This run uses the ASAP7 PDK with modified .lib files. The gates' delay, capacitance and power values were changed, so the results differ from those of the original ASAP7. The other PDK files (.lef, .gds, wire RC) are unchanged.

### config.mk
export PLATFORM = asap7
export DESIGN_NAME = cpu_run_monitor
export DESIGN_NICKNAME = d
export VERILOG_FILES = /design/src/rtl/cpu_run_monitor.sv
export SDC_FILE = /design/constraint.sdc
export NUM_CORES = 1
export LEC_CHECK = 0
export BUFFER_PORTS_ARGS = -buffer_cell BUFx2_ASAP7_75t_R
export CAP_MARGIN = 30
export CORE_ASPECT_RATIO = 1.75
export CORE_MARGIN = 1.2
export CORE_UTILIZATION = 35
export CORNER = WC
export CTS_BUF_LIST = BUFx4_ASAP7_75t_R
export DETAILED_ROUTE_END_ITERATION = 8
export HOLD_SLACK_MARGIN = 2.0
export PLACE_DENSITY = 0.56
export SLEW_MARGIN = 20
export SYNTH_ARGS = -nofsm -noshare
export SYNTH_HDL_FRONTEND = slang
export SYNTH_SLANG_ARGS = --single-unit
export WC_NLDM_LIB_FILES = /design/modified/asap7sc7p5t_AO_RVT_SS_nldm_211120.lib /design/modified/asap7sc7p5t_INVBUF_RVT_SS_nldm_220122.lib /design/modified/asap7sc7p5t_OA_RVT_SS_nldm_211120.lib /design/modified/asap7sc7p5t_SIMPLE_RVT_SS_nldm_211120.lib /design/modified/asap7sc7p5t_SEQ_RVT_SS_nldm_220123.lib
### constraint.sdc
# times in ps, capacitances in fF
create_clock -name clk_i -period 1857 [get_ports clk_i]
set_input_delay 464.25 -clock clk_i [delete_from_list [all_inputs] [get_ports clk_i]]
set_output_delay 464.25 -clock clk_i [all_outputs]
set_load 3 [all_outputs]
### src/rtl/cpu_run_monitor.sv
// rtl/cpu_run_monitor.sv - run-control / halt-detection monitor for the single-cycle MIPS core
// Optional RF-write signature register is built only when MON_RF_SIG_EN is defined.
module cpu_run_monitor #(
    parameter int          PC_W        = 32,
    parameter int          CNT_W       = 16,
    parameter int          MAX_CYCLES  = 200,
    parameter int          HALT_REPEAT = 4,
    parameter logic [31:0] HALT_INST   = 32'h0000000C,
    parameter int          RF_AW       = 5
) (
    input  logic             clk_i,
    input  logic             rst_i,
    input  logic             start_i,
    input  logic [PC_W-1:0]  pc_i,
    input  logic [31:0]      inst_i,
    input  logic             rf_we_i,
    input  logic [RF_AW-1:0] rf_waddr_i,
    input  logic [31:0]      rf_wdata_i,
    output logic             running_o,
    output logic             done_o,
    output logic             timeout_o,
    output logic [CNT_W-1:0] cycle_cnt_o,
    output logic [CNT_W-1:0] inst_cnt_o,
    output logic [PC_W-1:0]  halt_pc_o,
    output logic [31:0]      sig_o
);

    // same_cnt only needs to reach HALT_REPEAT-1 before the run freezes
    localparam int SC_W = (HALT_REPEAT > 2) ? $clog2(HALT_REPEAT) : 1;

    typedef enum logic [1:0] {
        S_IDLE,
        S_RUN,
        S_HALTED,
        S_TIMEOUT
    } state_t;

    state_t            state_q;
    logic              running_q;
    logic              done_q;
    logic              timeout_q;
    logic [CNT_W-1:0]  cycle_cnt_q;
    logic [CNT_W-1:0]  inst_cnt_q;
    logic [PC_W-1:0]   halt_pc_q;
    logic [PC_W-1:0]   pc_prev_q;
    logic              prev_vld_q;
    logic [SC_W-1:0]   same_cnt_q;

    logic              same_pc;
    logic              halt_det;
    logic              tmo_det;
    logic              inst_counts;

    always_comb begin
        same_pc     = prev_vld_q && (pc_i == pc_prev_q);
        halt_det    = (inst_i == HALT_INST) ||
                      (same_pc && (same_cnt_q == SC_W'(HALT_REPEAT - 2)));
        tmo_det     = !halt_det && ((cycle_cnt_q + CNT_W'(1)) == CNT_W'(MAX_CYCLES));
        inst_counts = (inst_i != 32'h0) && (inst_i != HALT_INST);
    end

    always_ff @(posedge clk_i or posedge rst_i) begin
        if (rst_i) begin
            state_q     <= S_IDLE;
            running_q   <= 1'b0;
            done_q      <= 1'b0;
            timeout_q   <= 1'b0;
            cycle_cnt_q <= '0;
            inst_cnt_q  <= '0;
            halt_pc_q   <= '0;
            pc_prev_q   <= '0;
            prev_vld_q  <= 1'b0;
            same_cnt_q  <= '0;
        end else begin
            case (state_q)
                S_RUN: begin
                    cycle_cnt_q <= cycle_cnt_q + CNT_W'(1);
                    if (inst_counts) begin
                        inst_cnt_q <= inst_cnt_q + CNT_W'(1);
                    end
                    pc_prev_q  <= pc_i;
                    prev_vld_q <= 1'b1;
                    same_cnt_q <= same_pc ? same_cnt_q + SC_W'(1) : '0;
                    // halt has priority over a coincident timeout
                    if (halt_det) begin
                        state_q   <= S_HALTED;
                        running_q <= 1'b0;
                        done_q    <= 1'b1;
                        halt_pc_q <= pc_i;
                    end else if (tmo_det) begin
                        state_q   <= S_TIMEOUT;
                        running_q <= 1'b0;
                        done_q    <= 1'b1;
                        timeout_q <= 1'b1;
                        halt_pc_q <= pc_i;
                    end
                end
                default: begin
                    if (start_i) begin
                        state_q     <= S_RUN;
                        running_q   <= 1'b1;
                        done_q      <= 1'b0;
                        timeout_q   <= 1'b0;
                        cycle_cnt_q <= '0;
                        inst_cnt_q  <= '0;
                        halt_pc_q   <= '0;
                        pc_prev_q   <= '0;
                        prev_vld_q  <= 1'b0;
                        same_cnt_q  <= '0;
                    end
                end
            endcase
        end
    end

    assign running_o   = running_q;
    assign done_o      = done_q;
    assign timeout_o   = timeout_q;
    assign cycle_cnt_o = cycle_cnt_q;
    assign inst_cnt_o  = inst_cnt_q;
    assign halt_pc_o   = halt_pc_q;

`ifdef MON_RF_SIG_EN
    logic [31:0] sig_q;

    always_ff @(posedge clk_i or posedge rst_i) begin
        if (rst_i) begin
            sig_q <= '0;
        end else if (state_q == S_RUN) begin
            if (rf_we_i && (rf_waddr_i != '0)) begin
                sig_q <= {sig_q[30:0], sig_q[31]} ^ rf_wdata_i ^
                         {{(32-RF_AW){1'b0}}, rf_waddr_i};
            end
        end else if (start_i) begin
            sig_q <= '0;
        end
    end

    assign sig_o = sig_q;
`else
    logic sig_unused;
    assign sig_unused = &{1'b0, rf_we_i, rf_waddr_i, rf_wdata_i};
    assign sig_o      = 32'h0;
`endif

endmodule

### asap7_excerpts/config.mk
# From asap7/config.mk (excerpt)
# The design's config.mk overrides what is set with ?=.
export DONT_USE_CELLS          = *x1p*_ASAP7* *xp*_ASAP7*
export DONT_USE_CELLS          += SDF* ICG*
export MIN_ROUTING_LAYER       ?= M2
export MIN_CLK_ROUTING_LAYER   ?= M4
export MAX_ROUTING_LAYER       ?= M7
### asap7_excerpts/tech.lef
# From asap7/lef/asap7_tech_1x_201209.lef (excerpt)
LAYER M1
  TYPE ROUTING ;
  DIRECTION VERTICAL ;
  PITCH 0.036 ;
  WIDTH 0.018 ;
END M1
LAYER M2
  TYPE ROUTING ;
  DIRECTION HORIZONTAL ;
  WIDTH 0.018 ;
  PITCH 0.045 0.036 ;
END M2
LAYER M3
  TYPE ROUTING ;
  DIRECTION VERTICAL ;
  PITCH 0.036 ;
  WIDTH 0.018 ;
END M3
LAYER M4
  TYPE ROUTING ;
  DIRECTION HORIZONTAL ;
  PITCH 0.048 ;
  WIDTH 0.024 ;
END M4
LAYER M5
  TYPE ROUTING ;
  DIRECTION VERTICAL ;
  PITCH 0.048 ;
  WIDTH 0.024 ;
END M5
LAYER M6
  TYPE ROUTING ;
  DIRECTION HORIZONTAL ;
  PITCH 0.064 ;
  WIDTH 0.032 ;
END M6
LAYER M7
  TYPE ROUTING ;
  DIRECTION VERTICAL ;
  PITCH 0.064 ;
  WIDTH 0.032 ;
  TYPE ROUTING ;
  DIRECTION VERTICAL ;
END M7
# From asap7/lef/asap7sc7p5t_28_R_1x_220121a.lef (excerpt)
SITE asap7sc7p5t
  CLASS CORE ;
  SIZE 0.054 BY 0.270 ;
END asap7sc7p5t
### asap7_excerpts/setRC.tcl
# From asap7/setRC.tcl (excerpt)
# Resistance in kohm and capacitance in fF, per um of wire. Final timing uses extracted values instead.
set_layer_rc -layer M2 -resistance 4.62311E-02 -capacitance 1.84542E-01
set_layer_rc -layer M3 -resistance 3.63251E-02 -capacitance 1.53955E-01
set_layer_rc -layer M4 -resistance 2.03083E-02 -capacitance 1.89434E-01
set_layer_rc -layer M5 -resistance 1.93005E-02 -capacitance 1.71593E-01
set_layer_rc -layer M6 -resistance 1.18619E-02 -capacitance 1.76146E-01
set_layer_rc -layer M7 -resistance 1.25311E-02 -capacitance 1.47030E-01
set_wire_rc -signal -resistance 3.23151E-02 -capacitance 1.73323E-01
set_wire_rc -clock -resistance 5.13971E-02 -capacitance 1.44549E-01
### asap7_excerpts/modified/cells.lib
/* modified .lib: these are not the original PDK's values */
/* An excerpt, not the whole library; the values are the modified ones that the flow read. It holds,
   for a selection of cell families, the type with the most total area after synthesis of run 1.
   Some cells of the worst setup path after layout of run 1 are included. Delay tables are given for
   some arcs of that path, cut to the rows and columns near its slews and loads. Of an arc's
   conditions, only those that set its delay on the path are kept. Further tables are examples, with
   their first few index points only. Units and nominal conditions, the same in each file, are given
   once. Other cells, attributes and tables are omitted. */
/* /design/modified/asap7sc7p5t_AO_RVT_SS_nldm_211120.lib (modified) */
library (asap7sc7p5t_AO_RVT_SS_nldm_211120) {
  delay_model : table_lookup;
  capacitive_load_unit (1,ff);
  leakage_power_unit : "1pW";
  time_unit : "1ps";
  voltage_unit : "1V";
  input_threshold_pct_fall : 50;
  input_threshold_pct_rise : 50;
  nom_voltage : 0.63;
  output_threshold_pct_fall : 50;
  output_threshold_pct_rise : 50;
  slew_lower_threshold_pct_fall : 10;
  slew_lower_threshold_pct_rise : 10;
  slew_upper_threshold_pct_fall : 90;
  slew_upper_threshold_pct_rise : 90;
  lu_table_template (delay_template_7x7_x1) {
    variable_1 : input_net_transition;
    variable_2 : total_output_net_capacitance;
  }
  cell (AO221x1_ASAP7_75t_R) {
    area : 0.1458;
    pin (Y) {
      direction : output;
      function : "(A1 * A2) + (B1 * B2) + (C)";
      timing () {
        related_pin : "A1";
        timing_sense : positive_unate;
        timing_type : combinational;
        when : "(A2 * !B1 * !B2 * !C)";
        cell_rise (delay_template_7x7_x1) {
          index_1 ("20, 40, 80, 160");
          index_2 ("0.72, 1.44, 2.88");
          values ( \
            "32.4908, 37.0261, 44.9164", \
            "37.9362, 42.4091, 50.2858", \
            "47.0841, 51.6642, 59.6141", \
            "60.8511, 65.5838, 73.7156" \
          );
        }
      }
    }
    pin (A1) {
      direction : input;
      capacitance : 0.410926;
    }
    pin (A2) {
      direction : input;
      capacitance : 0.380388;
    }
    pin (B1) {
      direction : input;
      capacitance : 0.454637;
    }
    pin (B2) {
      direction : input;
      capacitance : 0.423997;
    }
    pin (C) {
      direction : input;
      capacitance : 0.421021;
    }
  }
  cell (AO32x1_ASAP7_75t_R) {
    area : 0.11664;
    leakage_power () {
      value : 2468.1;
    }
    pin (Y) {
      direction : output;
      function : "(A1 * A2 * A3) + (B1 * B2)";
    }
    pin (A1) {
      direction : input;
      capacitance : 0.438959;
    }
    pin (A2) {
      direction : input;
      capacitance : 0.359883;
    }
    pin (A3) {
      direction : input;
      capacitance : 0.405285;
    }
    pin (B1) {
      direction : input;
      capacitance : 0.390468;
    }
    pin (B2) {
      direction : input;
      capacitance : 0.350708;
    }
  }
}
/* /design/modified/asap7sc7p5t_INVBUF_RVT_SS_nldm_220122.lib (modified) */
library (asap7sc7p5t_INVBUF_RVT_SS_nldm_211120) {
  lu_table_template (delay_template_7x7_x1) {
    variable_1 : input_net_transition;
    variable_2 : total_output_net_capacitance;
  }
  power_lut_template (power_template_7x7_x1) {
    variable_1 : input_transition_time;
    variable_2 : total_output_net_capacitance;
  }
  cell (BUFx2_ASAP7_75t_R) {
    area : 0.0729;
    leakage_power () {
      value : 2772.27;
    }
    pin (Y) {
      direction : output;
      function : "A";
      timing () {
        related_pin : "A";
        timing_sense : positive_unate;
        timing_type : combinational;
        cell_fall (delay_template_7x7_x1) {
          index_1 ("5, 10");
          index_2 ("1.44, 2.88");
          values ( \
            "32.1206, 37.5113", \
            "34.037, 39.4103" \
          );
        }
      }
      internal_power () {
        related_pin : "A";
        rise_power (power_template_7x7_x1) {
          index_1 ("5, 10");
          index_2 ("1.44, 2.88, 5.76");
          values ( \
            "0.153366, 0.160352, 0.165818", \
            "0.151246, 0.157997, 0.163522" \
          );
        }
      }
    }
    pin (A) {
      direction : input;
      capacitance : 0.572345;
    }
  }
  cell (INVx1_ASAP7_75t_R) {
    area : 0.04374;
    leakage_power () {
      value : 1584.03;
    }
    pin (Y) {
      direction : output;
      function : "!A";
      timing () {
        related_pin : "A";
        timing_sense : negative_unate;
        timing_type : combinational;
        cell_rise (delay_template_7x7_x1) {
          index_1 ("5, 10, 20");
          index_2 ("0.72, 1.44");
          values ( \
            "8.64435, 12.7223", \
            "10.1838, 14.2898", \
            "13.2327, 17.4251" \
          );
        }
      }
    }
    pin (A) {
      direction : input;
      capacitance : 0.723457;
    }
  }
}
/* /design/modified/asap7sc7p5t_OA_RVT_SS_nldm_211120.lib (modified) */
library (asap7sc7p5t_OA_RVT_SS_nldm_211120) {
  lu_table_template (delay_template_7x7_x1) {
    variable_1 : input_net_transition;
    variable_2 : total_output_net_capacitance;
  }
  cell (OAI21x1_ASAP7_75t_R) {
    area : 0.11664;
    leakage_power () {
      value : 4391.18;
    }
    pin (Y) {
      direction : output;
      function : "(!A1 * !A2) + (!B)";
      timing () {
        related_pin : "A1";
        timing_sense : negative_unate;
        timing_type : combinational;
        cell_fall (delay_template_7x7_x1) {
          index_1 ("10, 20, 40");
          index_2 ("2.88, 5.76, 11.52");
          values ( \
            "16.9616, 26.7957, 46.3761", \
            "18.9988, 28.8809, 48.5197", \
            "22.9416, 33.0383, 52.7057" \
          );
        }
      }
    }
    pin (A1) {
      direction : input;
      capacitance : 0.997393;
    }
    pin (A2) {
      direction : input;
      capacitance : 0.848136;
    }
    pin (B) {
      direction : input;
      capacitance : 1.13253;
    }
  }
}
/* /design/modified/asap7sc7p5t_SIMPLE_RVT_SS_nldm_211120.lib (modified) */
library (asap7sc7p5t_SIMPLE_RVT_SS_nldm_211120) {
  lu_table_template (delay_template_7x7_x1) {
    variable_1 : input_net_transition;
    variable_2 : total_output_net_capacitance;
  }
  power_lut_template (power_template_7x7_x1) {
    variable_1 : input_transition_time;
    variable_2 : total_output_net_capacitance;
  }
  cell (AND3x1_ASAP7_75t_R) {
    area : 0.08748;
    leakage_power () {
      value : 2156.15;
    }
    pin (Y) {
      direction : output;
      function : "(A * B * C)";
    }
    pin (A) {
      direction : input;
      capacitance : 0.526721;
    }
    pin (B) {
      direction : input;
      capacitance : 0.490688;
    }
    pin (C) {
      direction : input;
      capacitance : 0.489929;
    }
  }
  cell (AND5x1_ASAP7_75t_R) {
    area : 0.11664;
    pin (Y) {
      direction : output;
      function : "(A * B * C * D * E)";
      timing () {
        related_pin : "C";
        timing_sense : positive_unate;
        timing_type : combinational;
        cell_rise (delay_template_7x7_x1) {
          index_1 ("20, 40");
          index_2 ("5.76, 11.52");
          values ( \
            "104.936, 147.618", \
            "109.366, 152.043" \
          );
        }
      }
    }
    pin (A) {
      direction : input;
      capacitance : 0.461783;
    }
    pin (B) {
      direction : input;
      capacitance : 0.415763;
    }
    pin (C) {
      direction : input;
      capacitance : 0.414492;
    }
    pin (D) {
      direction : input;
      capacitance : 0.414215;
    }
    pin (E) {
      direction : input;
      capacitance : 0.450714;
    }
  }
  cell (NAND2x1_ASAP7_75t_R) {
    area : 0.08748;
    leakage_power () {
      value : 1132.09;
    }
    pin (Y) {
      direction : output;
      function : "(!A) + (!B)";
      timing () {
        related_pin : "A";
        timing_sense : negative_unate;
        timing_type : combinational;
        cell_rise (delay_template_7x7_x1) {
          index_1 ("5, 10, 20");
          index_2 ("0.72, 1.44, 2.88");
          values ( \
            "9.96349, 13.1228, 19.3082", \
            "11.0579, 14.2443, 20.4554", \
            "13.4127, 16.5797, 22.7911" \
          );
        }
      }
    }
    pin (A) {
      direction : input;
      capacitance : 0.924899;
    }
    pin (B) {
      direction : input;
      capacitance : 0.924444;
    }
  }
  cell (NOR2x1_ASAP7_75t_R) {
    area : 0.08748;
    leakage_power () {
      value : 2448.08;
    }
    pin (Y) {
      direction : output;
      function : "(!A * !B)";
      timing () {
        related_pin : "A";
        timing_sense : negative_unate;
        timing_type : combinational;
        cell_rise (delay_template_7x7_x1) {
          index_1 ("5, 10");
          index_2 ("0.72, 1.44, 2.88");
          values ( \
            "16.3153, 21.7559, 32.5184", \
            "18.2249, 23.7058, 34.5125" \
          );
        }
      }
    }
    pin (A) {
      direction : input;
      capacitance : 0.949607;
    }
    pin (B) {
      direction : input;
      capacitance : 0.965211;
    }
  }
  cell (OR3x1_ASAP7_75t_R) {
    area : 0.08748;
    leakage_power () {
      value : 1922.78;
    }
    pin (Y) {
      direction : output;
      function : "(A) + (B) + (C)";
      timing () {
        related_pin : "A";
        timing_sense : positive_unate;
        timing_type : combinational;
        cell_rise (delay_template_7x7_x1) {
          index_1 ("5, 10, 20");
          index_2 ("0.72, 1.44");
          values ( \
            "19.8283, 24.8515", \
            "21.6259, 26.6738", \
            "25.2107, 30.2318" \
          );
        }
      }
    }
    pin (A) {
      direction : input;
      capacitance : 0.510736;
    }
    pin (B) {
      direction : input;
      capacitance : 0.47514;
    }
    pin (C) {
      direction : input;
      capacitance : 0.475624;
    }
  }
  cell (TIEHIx1_ASAP7_75t_R) {
    area : 0.04374;
    leakage_power () {
      value : 2.50531;
    }
    pin (H) {
      direction : output;
      function : "1";
    }
  }
  cell (XOR2x2_ASAP7_75t_R) {
    area : 0.16038;
    leakage_power () {
      value : 3916.92;
    }
    pin (Y) {
      direction : output;
      function : "(A * !B) + (!A * B)";
      timing () {
        related_pin : "B";
        timing_sense : negative_unate;
        timing_type : combinational;
        when : "A";
        cell_rise (delay_template_7x7_x1) {
          index_1 ("20, 40");
          index_2 ("1.44, 2.88, 5.76");
          values ( \
            "65.5488, 72.908, 85.5766", \
            "73.718, 81.0569, 93.7467" \
          );
        }
      }
      internal_power () {
        related_pin : "B";
        when : "!A";
        rise_power (power_template_7x7_x1) {
          index_1 ("5, 10, 20");
          index_2 ("1.44, 2.88");
          values ( \
            "0.237936, 0.245214", \
            "0.236476, 0.24346", \
            "0.234501, 0.241207" \
          );
        }
      }
    }
    pin (A) {
      direction : input;
      capacitance : 0.728639;
    }
    pin (B) {
      direction : input;
      capacitance : 0.774994;
    }
  }
}
/* /design/modified/asap7sc7p5t_SEQ_RVT_SS_nldm_220123.lib (modified) */
library (asap7sc7p5t_SEQ_RVT_SS_nldm_220123) {
  lu_table_template (delay_template_7x7) {
    variable_1 : input_net_transition;
    variable_2 : total_output_net_capacitance;
  }
  power_lut_template (passive_power_template_7x1) {
    variable_1 : input_transition_time;
  }
  cell (DFFASRHQNx1_ASAP7_75t_R) {
    area : 0.37908;
    leakage_power () {
      value : 4685.14;
    }
    pin (QN) {
      direction : output;
      function : "IQN";
      timing () {
        related_pin : "CLK";
        timing_sense : non_unate;
        timing_type : rising_edge;
        cell_rise (delay_template_7x7) {
          index_1 ("5, 10");
          index_2 ("0.72, 1.44");
          values ( \
            "75.4111, 83.5419", \
            "77.2531, 85.3986" \
          );
        }
      }
    }
    pin (CLK) {
      direction : input;
      capacitance : 0.516439;
      internal_power () {
        when : "(!D * !RESETN * !SETN * !QN)";
        rise_power (passive_power_template_7x1) {
          index_1 ("5, 10");
          values ( \
            "0.280194, 0.278119" \
          );
        }
      }
    }
    pin (D) {
      direction : input;
      capacitance : 0.628095;
    }
    pin (RESETN) {
      direction : input;
      capacitance : 0.83779;
    }
    pin (SETN) {
      direction : input;
      capacitance : 1.22143;
    }
    ff (IQN,IQNN) {
      clear : "!SETN";
      clocked_on : "CLK";
      next_state : "!D";
      preset : "!RESETN";
    }
  }
}
(results with the modified .lib)
# Cells and area after synthesis of run 1, for the excerpt's cell types
# synth_cells_by_type
lib_cell	count	area_um2
DFFASRHQNx1	103	39.045
XOR2x2	32	5.132
BUFx2	60	4.374
AO32x1	35	4.082
INVx1	93	4.068
OAI21x1	21	2.449
OR3x1	28	2.449
AND3x1	20	1.750
AND5x1	12	1.400
NOR2x1	7	0.612
NAND2x1	6	0.525
AO221x1	1	0.146
TIEHIx1	1	0.044
other types (21)	186	19.377
all cells	605	85.453

# Worst setup path after layout of run 1, arc by arc
# Loads are pin plus wire capacitance. Wire resistance can move a delay away from a plain table lookup.
# layout_path_start
path_type	input-to-reg
port_arrival_ps	464.2
# layout_path_arcs
lib_cell	arc	edge_in_out	wire_delay_in_ps	in_slew_ps	load_cap_fF	cell_delay_ps
BUFx2	A to Y	fall to fall	0.0	0.1	2.32	33.4
XOR2x2	B to Y	fall to rise	0.3	22.7	2.47	71.7
AND4x1	C to Y	rise to rise	0.7	33.6	0.48	52.5
AND5x1	A to Y	rise to rise	0.0	21.9	0.99	64.0
AND5x1	C to Y	rise to rise	0.1	32.1	2.45	83.0
AO221x1	A1 to Y	rise to rise	0.3	55.3	1.32	45.1
OAI21x1	A1 to Y	rise to fall	0.1	23.5	5.19	26.9
BUFx4f	A to Y	fall to fall	1.3	62.1	9.27	60.8
AO32x1	B1 to Y	fall to fall	3.7	41.3	0.85	41.4
# layout_path_end
arrival_ps	949.9
required_time_ps	1974.1
setup_slack_ps	1024.2

(results with the modified .lib)
==> impl_results.md, run 1 <==
- First-pass GRT wire length: 3.07 mm
- Clock latency on the worst-skew pair: 125 ps
- Final ANT Viol Nets: 0
- Status: completed
- Hold crit path type: flip-flop to flip-flop
- Deepest clock path buffer count: 2
- CP endpoint kind: flip-flop
- Die width: 14.2 µm
- Arr. time, crit path: 950 ps
- Total die area: 328 µm²
- Synth top area share: a little under half
- Chip Height: between 20 and 25 µm
- Main synth FF type: DFFASRHQNx1
- Ys async rst share: 100%
- Gp weighted congestion: 0.536
- Post-DP HPWL: 1.51 mm
- Core Area: 237 µm²
- Startpoint Class: input port
- Antenna Cells: 0
- Max-cap violations: 0
- Clk root buf: BUFx4
- Mapped Area: about 85 µm²
- H-tree level count: 3
- Final Skew: 9.71 ps
- CTS Buf Count: 9
- Wirelength, routed: 2.04 mm
- Hold Fails Final Rpt: 0
- Post-Syn Instances: 605
- Post-CTS setup buffer count: 0
- Share of post-route cells with drive strength above 1: 30.4%
- Worst slew margin: 28.0%
- Num rows: 75
- Tot GR Track Use: roughly 7.6%
- DR DRC count: 0
- Register area: about 39 µm²
- CTS clk-pin slew, worst paths: 53 ps
- Area Overhead vs Synth: 17.7%
- # port buffers: 133
- Synthesized flop and latch total: 103
- # nets final: 902
- Syn Area/Cell: 0.141 µm²
- RSZ-0062 raised after global routing: no
- Synth warn: 1
- # fillers: 1,312
- Period Utilization, post-route: 44.8%
- Largest net degree at the start of global routing: 68
- Multi-input gate area: 34.8 µm²
- Grt total ovfl: 0
- Critical path class: input port to flip-flop
- Largest area contributor in the netlist: DFFASRHQNx1
- Fmax: approximately 1200 MHz
- TNS Setup: 0 ps
- Top-count cell post-synth: DFFASRHQNx1
- CTS-repair resized insts: 0
- Count of different cell masters after synthesis: 34
- P_leak: 1.51 µW
- Hold-fix buffers, CTS: 0
- WP data required: 1974 ps
- Critical path peak fanout: 15
- VDD IR max: 0.284 mV
- Worst-margin pin slew: 230 ps
- Top cells by count, synth: DFFASRHQNx1, INVx1, BUFx2
- Dominant cells by area after synthesis: DFFASRHQNx1, XOR2x2, BUFx2
- Final min period: between 800 and 900 ps
- Vias: 6,019
- PD cells: 1090 nW/µm²
- Number of global-route vias before repair: 5,749
- # IOs: 204
- TritonCTS clock tree: built
- Vias/cell: 6.32
- Overall power: 110 µW
- CTS sink cnt: 103
- Drt pass-1 iters: 3
- Setup-failing EPs final: 0
- DR WL/cell: 2.14 µm
- Initial drt markers: between 100 and 150
- Starting Density: between 30 and 40%
- Max-slew violation count: 0
- Seq/Total Area, Yosys: 45.7%
## worst max-delay path, stage by stage
cell and delay (ps):
BUFx2 33, XOR2x2 72, AND4x1 52, AND5x1 64, AND5x1 83, AO221x1 45, OAI21x1 27, BUFx4f 61
AO32x1 41
## final cells by class
| type | instances | area share [%] |
|---|---|---|
| Clock inverter | 6 | 0.319 |
| Clock buffer | 10 | 1.01 |
| Multi-Input combinational cell | 314 | 34.6 |
| Sequential cell | 103 | 38.8 |
| Timing Repair Buffer | 141 | 11.0 |
| Tie cell | 135 | 5.87 |
| Inverter | 93 | 4.07 |
| Tap cell | 150 | 4.35 |
## flip-flops by register name (all words and copies together) (netlist names)
name         flops
timeout_o        1
halt_pc_o       32
same_cnt_q       2
inst_cnt_o      16
prev_vld_q       1
pc_prev_q       32
state_q          2
cycle_cnt_o     16
running_o        1
## worst paths after layout
| check | start | endpoint | slack (ps) | depth (start not counted) |
|---|---|---|---|---|
| worst max-delay path | pc_i[30] | halt_pc_o[12] | 1024 | 9 |
| worst min-delay path | running_o | running_o | 79 | 1 |
| worst max register to register | cycle_cnt_o[2] | halt_pc_o[0] | 1175 | 7 |
| max in group asynchronous | rst_i | halt_pc_o[12] | 1208 | 5 |
| worst min register to register | running_o | running_o | 79 | 1 |
| min in group asynchronous | rst_i | cycle_cnt_o[6] | 377 | 2 |
## kinds of logic (layout without fill, tap and decap cells)
| family | Yosys count | in the layout | share of synthesized area (%) |
|---|---|---|---|
| other cells | 2 | 135 | 0.102 |
| compound gates | 133 | 133 | 16.7 |
| flops | 103 | 103 | 45.7 |
| simple gates | 134 | 134 | 15.1 |
| xor+xnor | 47 | 47 | 8.84 |
| buf+inv | 186 | 250 | 13.5 |
## through the flow
step	instance area (µm²)	instances	utilization, %	setup WS [ps]	hold WS (ps)
6_report	101	952	42.4	1024	79.0
5_1_grt	101	952	42.4	1007	81.0
4_1_cts	99.6	948	42.0	1018	79.3
3_5_place_dp	98.3	932	41.4	878	80.5
3_3_place_gp	98.3	932	41.4	878	79.9
2_1_floorplan	91.3	738	-	892	77.0
## where the power goes
group          switching [µW]  leakage (µW)  total (µW)  internal, µW
registers                3.13         0.267        54.7          51.3
logic                    12.2          1.21        26.6          13.2
clock network            19.0        0.0322        28.4          9.34
## placed cells by master (no fill, tap or decap), types with 6 or more instances in the layout
master	n
BUFx2	134
DFFASRHQNx1	103
TIEHIx1	103
INVx1	96
AO21x1	43
AO32x1	35
XOR2x2	32
TIELOx1	32
OR3x1	28
OA21x2	21
OAI21x1	21
AND3x1	20
AND2x2	17
OR4x1	17
AND4x1	15
XNOR2x2	14
AND5x1	12
BUFx4	10
NOR2x1	7
NAND2x1	6
## layer usage
metal  routed length (µm)  GRT usage (%)  up-vias
M1                      -              -     2262
M2                    676           14.0     3361
M3                   1080           16.7      305
M4                    173           3.30       91
M5                    104           2.90        0
M6                      0              0        0
M7                      0              0        -
No activity file was read; power rests on OpenSTA's default activity.
==> run 2, diff against run 1 <==
--- a/config.mk
+++ b/config.mk
@@ -14,7 +14,7 @@
 export CTS_BUF_LIST = BUFx4_ASAP7_75t_R
 export DETAILED_ROUTE_END_ITERATION = 8
 export HOLD_SLACK_MARGIN = 2.0
-export PLACE_DENSITY = 0.56
+export PLACE_DENSITY = 0.58
 export SLEW_MARGIN = 20
 export SYNTH_ARGS = -nofsm -noshare
 export SYNTH_HDL_FRONTEND = slang
==> constraint.sdc (replaced) <==
# times in ps, capacitances in fF
create_clock -name clk_i -period 680 [get_ports clk_i]
set_input_delay 170 -clock clk_i [delete_from_list [all_inputs] [get_ports clk_i]]
set_output_delay 170 -clock clk_i [all_outputs]
set_load 3 [all_outputs]
(results with the modified .lib)
==> impl_results.md, run 2 (synthesis results as in run 1) <==
- Status: completed
- Period Utilization, post-route: 96.7%
- Vias/cell: 6.30 (-0.30%)
- Final min period: between 600 and 700 ps
- First-pass GRT wire length: 3.06 mm (-0.26%)
- CTS-repair resized insts: 0 (unchanged)
- Antenna Cells: 0 (unchanged)
- Gp weighted congestion: 0.540 (+0.75%)
- Total die area: 328 µm² (unchanged)
- Largest net degree at the start of global routing: 49 (-28%)
- # nets final: 921 (+2.1%)
- CTS clk-pin slew, worst paths: 61 ps (+7 ps)
- Area Overhead vs Synth: 19.5%
- Placed insts: 953 (+2.3%)
- Max-cap violations: 0 (unchanged)
- Tot GR Track Use: 7.54% (-0.065 points)
- Most frequent cells in the layout: BUFx2, DFFASRHQNx1, TIEHIx1
- CTS sink cnt: 103 (unchanged)
- PD cells: 2960 nW/µm² (+170%)
- TNS Setup: 0 ps (unchanged)
- Fmax: 1520 MHz
- DP Area: 100 µm² (+1.9%)
- Final Skew: 10.4 ps (+0.655 ps)
- Critical path class: flip-flop to flip-flop
- Die width: 14.2 µm (unchanged)
- CTS Buf Count: 9 (unchanged)
- Vias: 6,121 (+1.7%)
- Drt pass-1 iters: 4 (+1)
- Grt total ovfl: 0 (unchanged)
- Final cell count without fillers: 971 (+2.0%)
- Post-DP HPWL: 1.55 mm (+2.4%)
- Design Area, Final: 102 µm² (+1.6%)
- Multi-input gate area: 34.8 µm² (about the same)
- Core Area: 237 µm² (unchanged)
- Arr. time, crit path: 758 ps (-192 ps)
- Hold-fix buffers, CTS: 0 (unchanged)
- Worst setup margin: 22.1 ps (-1002 ps)
- VDD IR max: 1.33 mV (+370%)
- Commonest non-fill, non-tap cell in the layout: BUFx2
- Setup-failing EPs final: 0 (unchanged)
- Wirelength, routed: 2.02 mm (-0.74%)
- Number of global-route vias before repair: 5,932 (+3.2%)
- Worst slew margin: 40.3% (+12 points)
- P_leak: 1.57 µW (+4.1%)
- # fillers: 1,268 (-3.4%)
- Overall power: 302 µW (+180%)
- # IOs: 204 (unchanged)
- Chip Height: 23.1 µm (unchanged)
- Final ANT Viol Nets: 0 (unchanged)
- Share of post-route cells with drive strength above 1: 32.6% (+2.2 points)
- Initial drt markers: 179 (+32%)
- Hold Fails Final Rpt: 0 (unchanged)
- Starting Density: 36.0% (unchanged)
- Max-slew violation count: 0 (unchanged)
- TritonCTS clock tree: built
- Worst slack at placement: 24.0 ps (-854 ps)
- CP endpoint kind: flip-flop
- # port buffers: 133 (unchanged)
- WP data required: 780 ps (-1194 ps)
- Register area: 39.0 µm² (unchanged)
- H-tree level count: 3 (unchanged)
- RSZ-0062 raised after global routing: no
- Hold crit path type: input port to asynchronous set/reset pin
- DR DRC count: 0 (unchanged)
- Num rows: 75 (unchanged)
- Post-CTS setup buffer count: 0 (unchanged)
- Deepest clock path buffer count: 2 (unchanged)
- DR WL/cell: 2.08 µm (-2.7%)
- Critical path peak fanout: 34 (+19)
- Worst-margin pin slew: 191 ps (-39.4 ps)
- Startpoint Class: flip-flop
- Clock latency on the worst-skew pair: 127 ps (+2 ps)
- Clk root buf: BUFx4
[run 2: path summary, 6_finish.rpt]
check                          startpoint         endpoint  slack, ps  cells after the start
hold / removal                      rst_i  cycle_cnt_o[13]         52                      2
setup / recovery           cycle_cnt_o[1]     halt_pc_o[4]         22                      7
setup reg to reg           cycle_cnt_o[1]     halt_pc_o[4]         22                      7
min in group clk_i               pc_i[20]    pc_prev_q[20]         67                      2
hold reg to reg                 running_o        running_o         80                      1
max in group asynchronous           rst_i     pc_prev_q[6]        384                      5
[run 2: power by group]
part | switching, µW | leakage [µW] | internal (µW)
Clock | 57.0 | 0.0416 | 25.9
Sequential | 8.18 | 0.267 | 140
Combinational | 33.3 | 1.26 | 35.9
[run 2: stage by stage]
step / hold WS, ps / util, %
3_5_place_dp: 81.4 / 42.2
5_1_grt: 39.5 / 43.0
4_1_cts: 56.1 / 42.8
3_3_place_gp: 80.0 / 42.1
2_1_floorplan: 77.0 / -
6_report: 51.8 / 43.0
[run 2: metal layers]
layer / wire length (µm) / share of wire, % / track usage [%]
M7: 0 / 0 / 0
M6: 0 / 0 / 0
M4: 167 / 8.3 / 2.88
M5: 102 / 5.0 / 3.07
M3: 1070 / 53 / 16.6
M2: 679 / 34 / 14.0
[run 2: cell type report]
class,count,share of cell area [%]
repair buffers,160,12.2
clock buffers,9,0.899
flip-flops and latches,103,38.2
well taps,150,4.28
inverters,93,4.01
clock inverters,7,0.557
tie cells,135,5.78
multi-input cells,314,34.0
[run 2: critical path, stage by stage, from the launching register on]
cell and delay (ps):
DFFASRHQNx1 120, OR4x2 101, OR3x1 59, OR4x1 82, XNOR2x1 38, AND5x1 89
AO221x2 87, AO32x1 42
==> run 3, diff against run 2 <==
--- a/config.mk
+++ b/config.mk
@@ -7,7 +7,6 @@
 export LEC_CHECK = 0
 export BUFFER_PORTS_ARGS = -buffer_cell BUFx2_ASAP7_75t_R
 export CAP_MARGIN = 30
-export CORE_ASPECT_RATIO = 1.75
 export CORE_MARGIN = 1.2
 export CORE_UTILIZATION = 35
 export CORNER = WC
(results with the modified .lib)
==> impl_results.md, run 3 (synthesis results as in run 1) <==
- Num rows: 57 (-24%)
- R2R depth: 7 (unchanged)
- Arr. time, crit path: 748 ps (-10 ps)
- Startpoint Class: flip-flop
- Clk root buf: BUFx4
- M4 WL: 200 µm (+20%)
- Design Area, Final: 100 µm² (-2.0%)
- VDD IR max: 2.02 mV (+51%)
- H-tree level count: 3 (unchanged)
- Hold crit path type: input port to flip-flop
- Final min period: 654 ps (-4.22 ps)
- Final cell count without fillers: 929 (-4.3%)
- Hold-fix buffers, CTS: 0 (unchanged)
- CP endpoint kind: flip-flop
- Deepest clock path buffer count: 2 (unchanged)
- Max-cap violations: 0 (unchanged)
- DR DRC count: 0 (unchanged)
- WP data required: 774 ps (-6 ps)
- Final ANT Viol Nets: 0 (unchanged)
- Chip Height: 18.0 µm (-22%)
- Final Skew: 9.88 ps (-0.490 ps)
- Core Area: 239 µm² (+0.87%)
- Initial drt markers: 134 (-25%)
- Share of post-route cells with drive strength above 1: 31.9% (-0.74 points)
- Post-CTS setup buffer count: 0 (unchanged)
- First-pass GRT wire length: 2.96 mm (-3.5%)
- # IOs: 204 (unchanged)
- M2 Routed Length: 755 µm (+11%)
- Tot GR Track Use: 7.10% (-0.44 points)
- Antenna Cells: 0 (unchanged)
- PD cells: 2960 nW/µm² (+0.14%)
- RSZ-0062 raised after global routing: no
- Largest net degree at the start of global routing: 52 (+6.1%)
- Status: completed
- Grt total ovfl: 0 (unchanged)
- Most frequent cells in the layout: BUFx2, DFFASRHQNx1, TIEHIx1
- Clock latency on the worst-skew pair: 121 ps (-6 ps)
- TNS Setup: 0 ps (unchanged)
- Starting Density: 35.7% (-0.31 points)
- CTS-repair resized insts: 0 (unchanged)
- Worst-margin pin slew: 235 ps (+44.0 ps)
- Period Utilization, post-route: 96.1% (-0.62 points)
- Worst slew margin: 26.6% (-14 points)
- DR WL/cell: 2.07 µm (-0.45%)
- CTS sink cnt: 103 (unchanged)
- Fmax: 1530 MHz (+0.65%)
- CTS clk-pin slew, worst paths: 58 ps (-3 ps)
- TritonCTS clock tree: built
- CTS Buf Count: 9 (unchanged)
- Critical path peak fanout: 34 (unchanged)
- Setup-failing EPs final: 0 (unchanged)
- Wirelength, routed: 1.92 mm (-4.8%)
- Worst hold margin: 72.7 ps (+20.9 ps)
- Cell count of the worst hold path: 2
- Commonest non-fill, non-tap cell in the layout: BUFx2
- Die width: 18.0 µm (+27%)
- M3 wire len: 888 µm (-17%)
- # port buffers: 133 (unchanged)
- Placed insts: 913 (-4.2%)
- Gp weighted congestion: 0.544 (+0.70%)
- Drt pass-1 iters: 4 (unchanged)
- Post-DP HPWL: 1.41 mm (-9.0%)
- P_leak: 1.53 µW (-2.4%)
- Hold Fails Final Rpt: 0 (unchanged)
- Critical path class: flip-flop to flip-flop
- Vias/cell: 6.72 (+6.5%)
- Vias: 6,239 (+1.9%)
- Number of global-route vias before repair: 5,595 (-5.7%)
- DP Area: 98.7 µm² (-1.4%)
- Area Overhead vs Synth: 17.1%
- # nets final: 915 (-0.65%)
- Max-slew violation count: 0 (unchanged)
- Total die area: 325 µm² (-0.89%)
-- run 3: worst max-delay path, cell delays in order (launching register included) --
cell and delay (ps):
DFFASRHQNx1 119, OR4x1 91, OR3x1 73, OR4x1 86, XNOR2x1 39, AND5x1 83, AO221x2 84, AO32x1 41
-- run 3: final cells by class --
type                    count  area (µm²)
fillers                  1281         139
inverters                  93        4.10
flip-flops and latches    103        39.0
clock inverters             7       0.467
tie cells                 135        5.90
multi-input cells         314        34.8
clock buffers               9       0.919
well taps                 114        3.32
repair buffers            154        11.6
-- run 3: path summary, 6_finish.rpt --
kind / from / slack, ps / endpoint
setup / recovery: cycle_cnt_o[1] / 26 / halt_pc_o[2]
hold / removal: pc_i[20] / 73 / pc_prev_q[20]
setup reg to reg: cycle_cnt_o[1] / 26 / halt_pc_o[2]
hold reg to reg: running_o / 80 / running_o
max in group asynchronous: rst_i / 399 / prev_vld_q
min in group asynchronous: rst_i / 103 / halt_pc_o[9]
-- run 3: stage by stage --
step,total power (µW),setup slack (ps),utilization [%]
detailed placement,222,27.6,41.2
finish,296,26.4,41.8
CTS,299,29.0,41.8
global placement,222,31.0,41.2
global route,306,4.89,41.8
floorplan,207,8.82,-
-- run 3: report_power, final --
part	leakage [µW]	total, µW	internal (µW)	switching (µW)
Clock	0.0361	78.6	24.5	54.1
Sequential	0.267	148	140	8.08
Combinational	1.23	69.1	35.2	32.7
-- run 3: per-layer routing --
metal  GRT usage (%)  share of wire, %  up-vias
M1                 -                 -     2287
M2              16.4                39     3509
M3              13.6                46      350
M4              2.80                10       93
M5              2.18               4.2        0
M6                 0                 0        0
M7                 0                 0        -
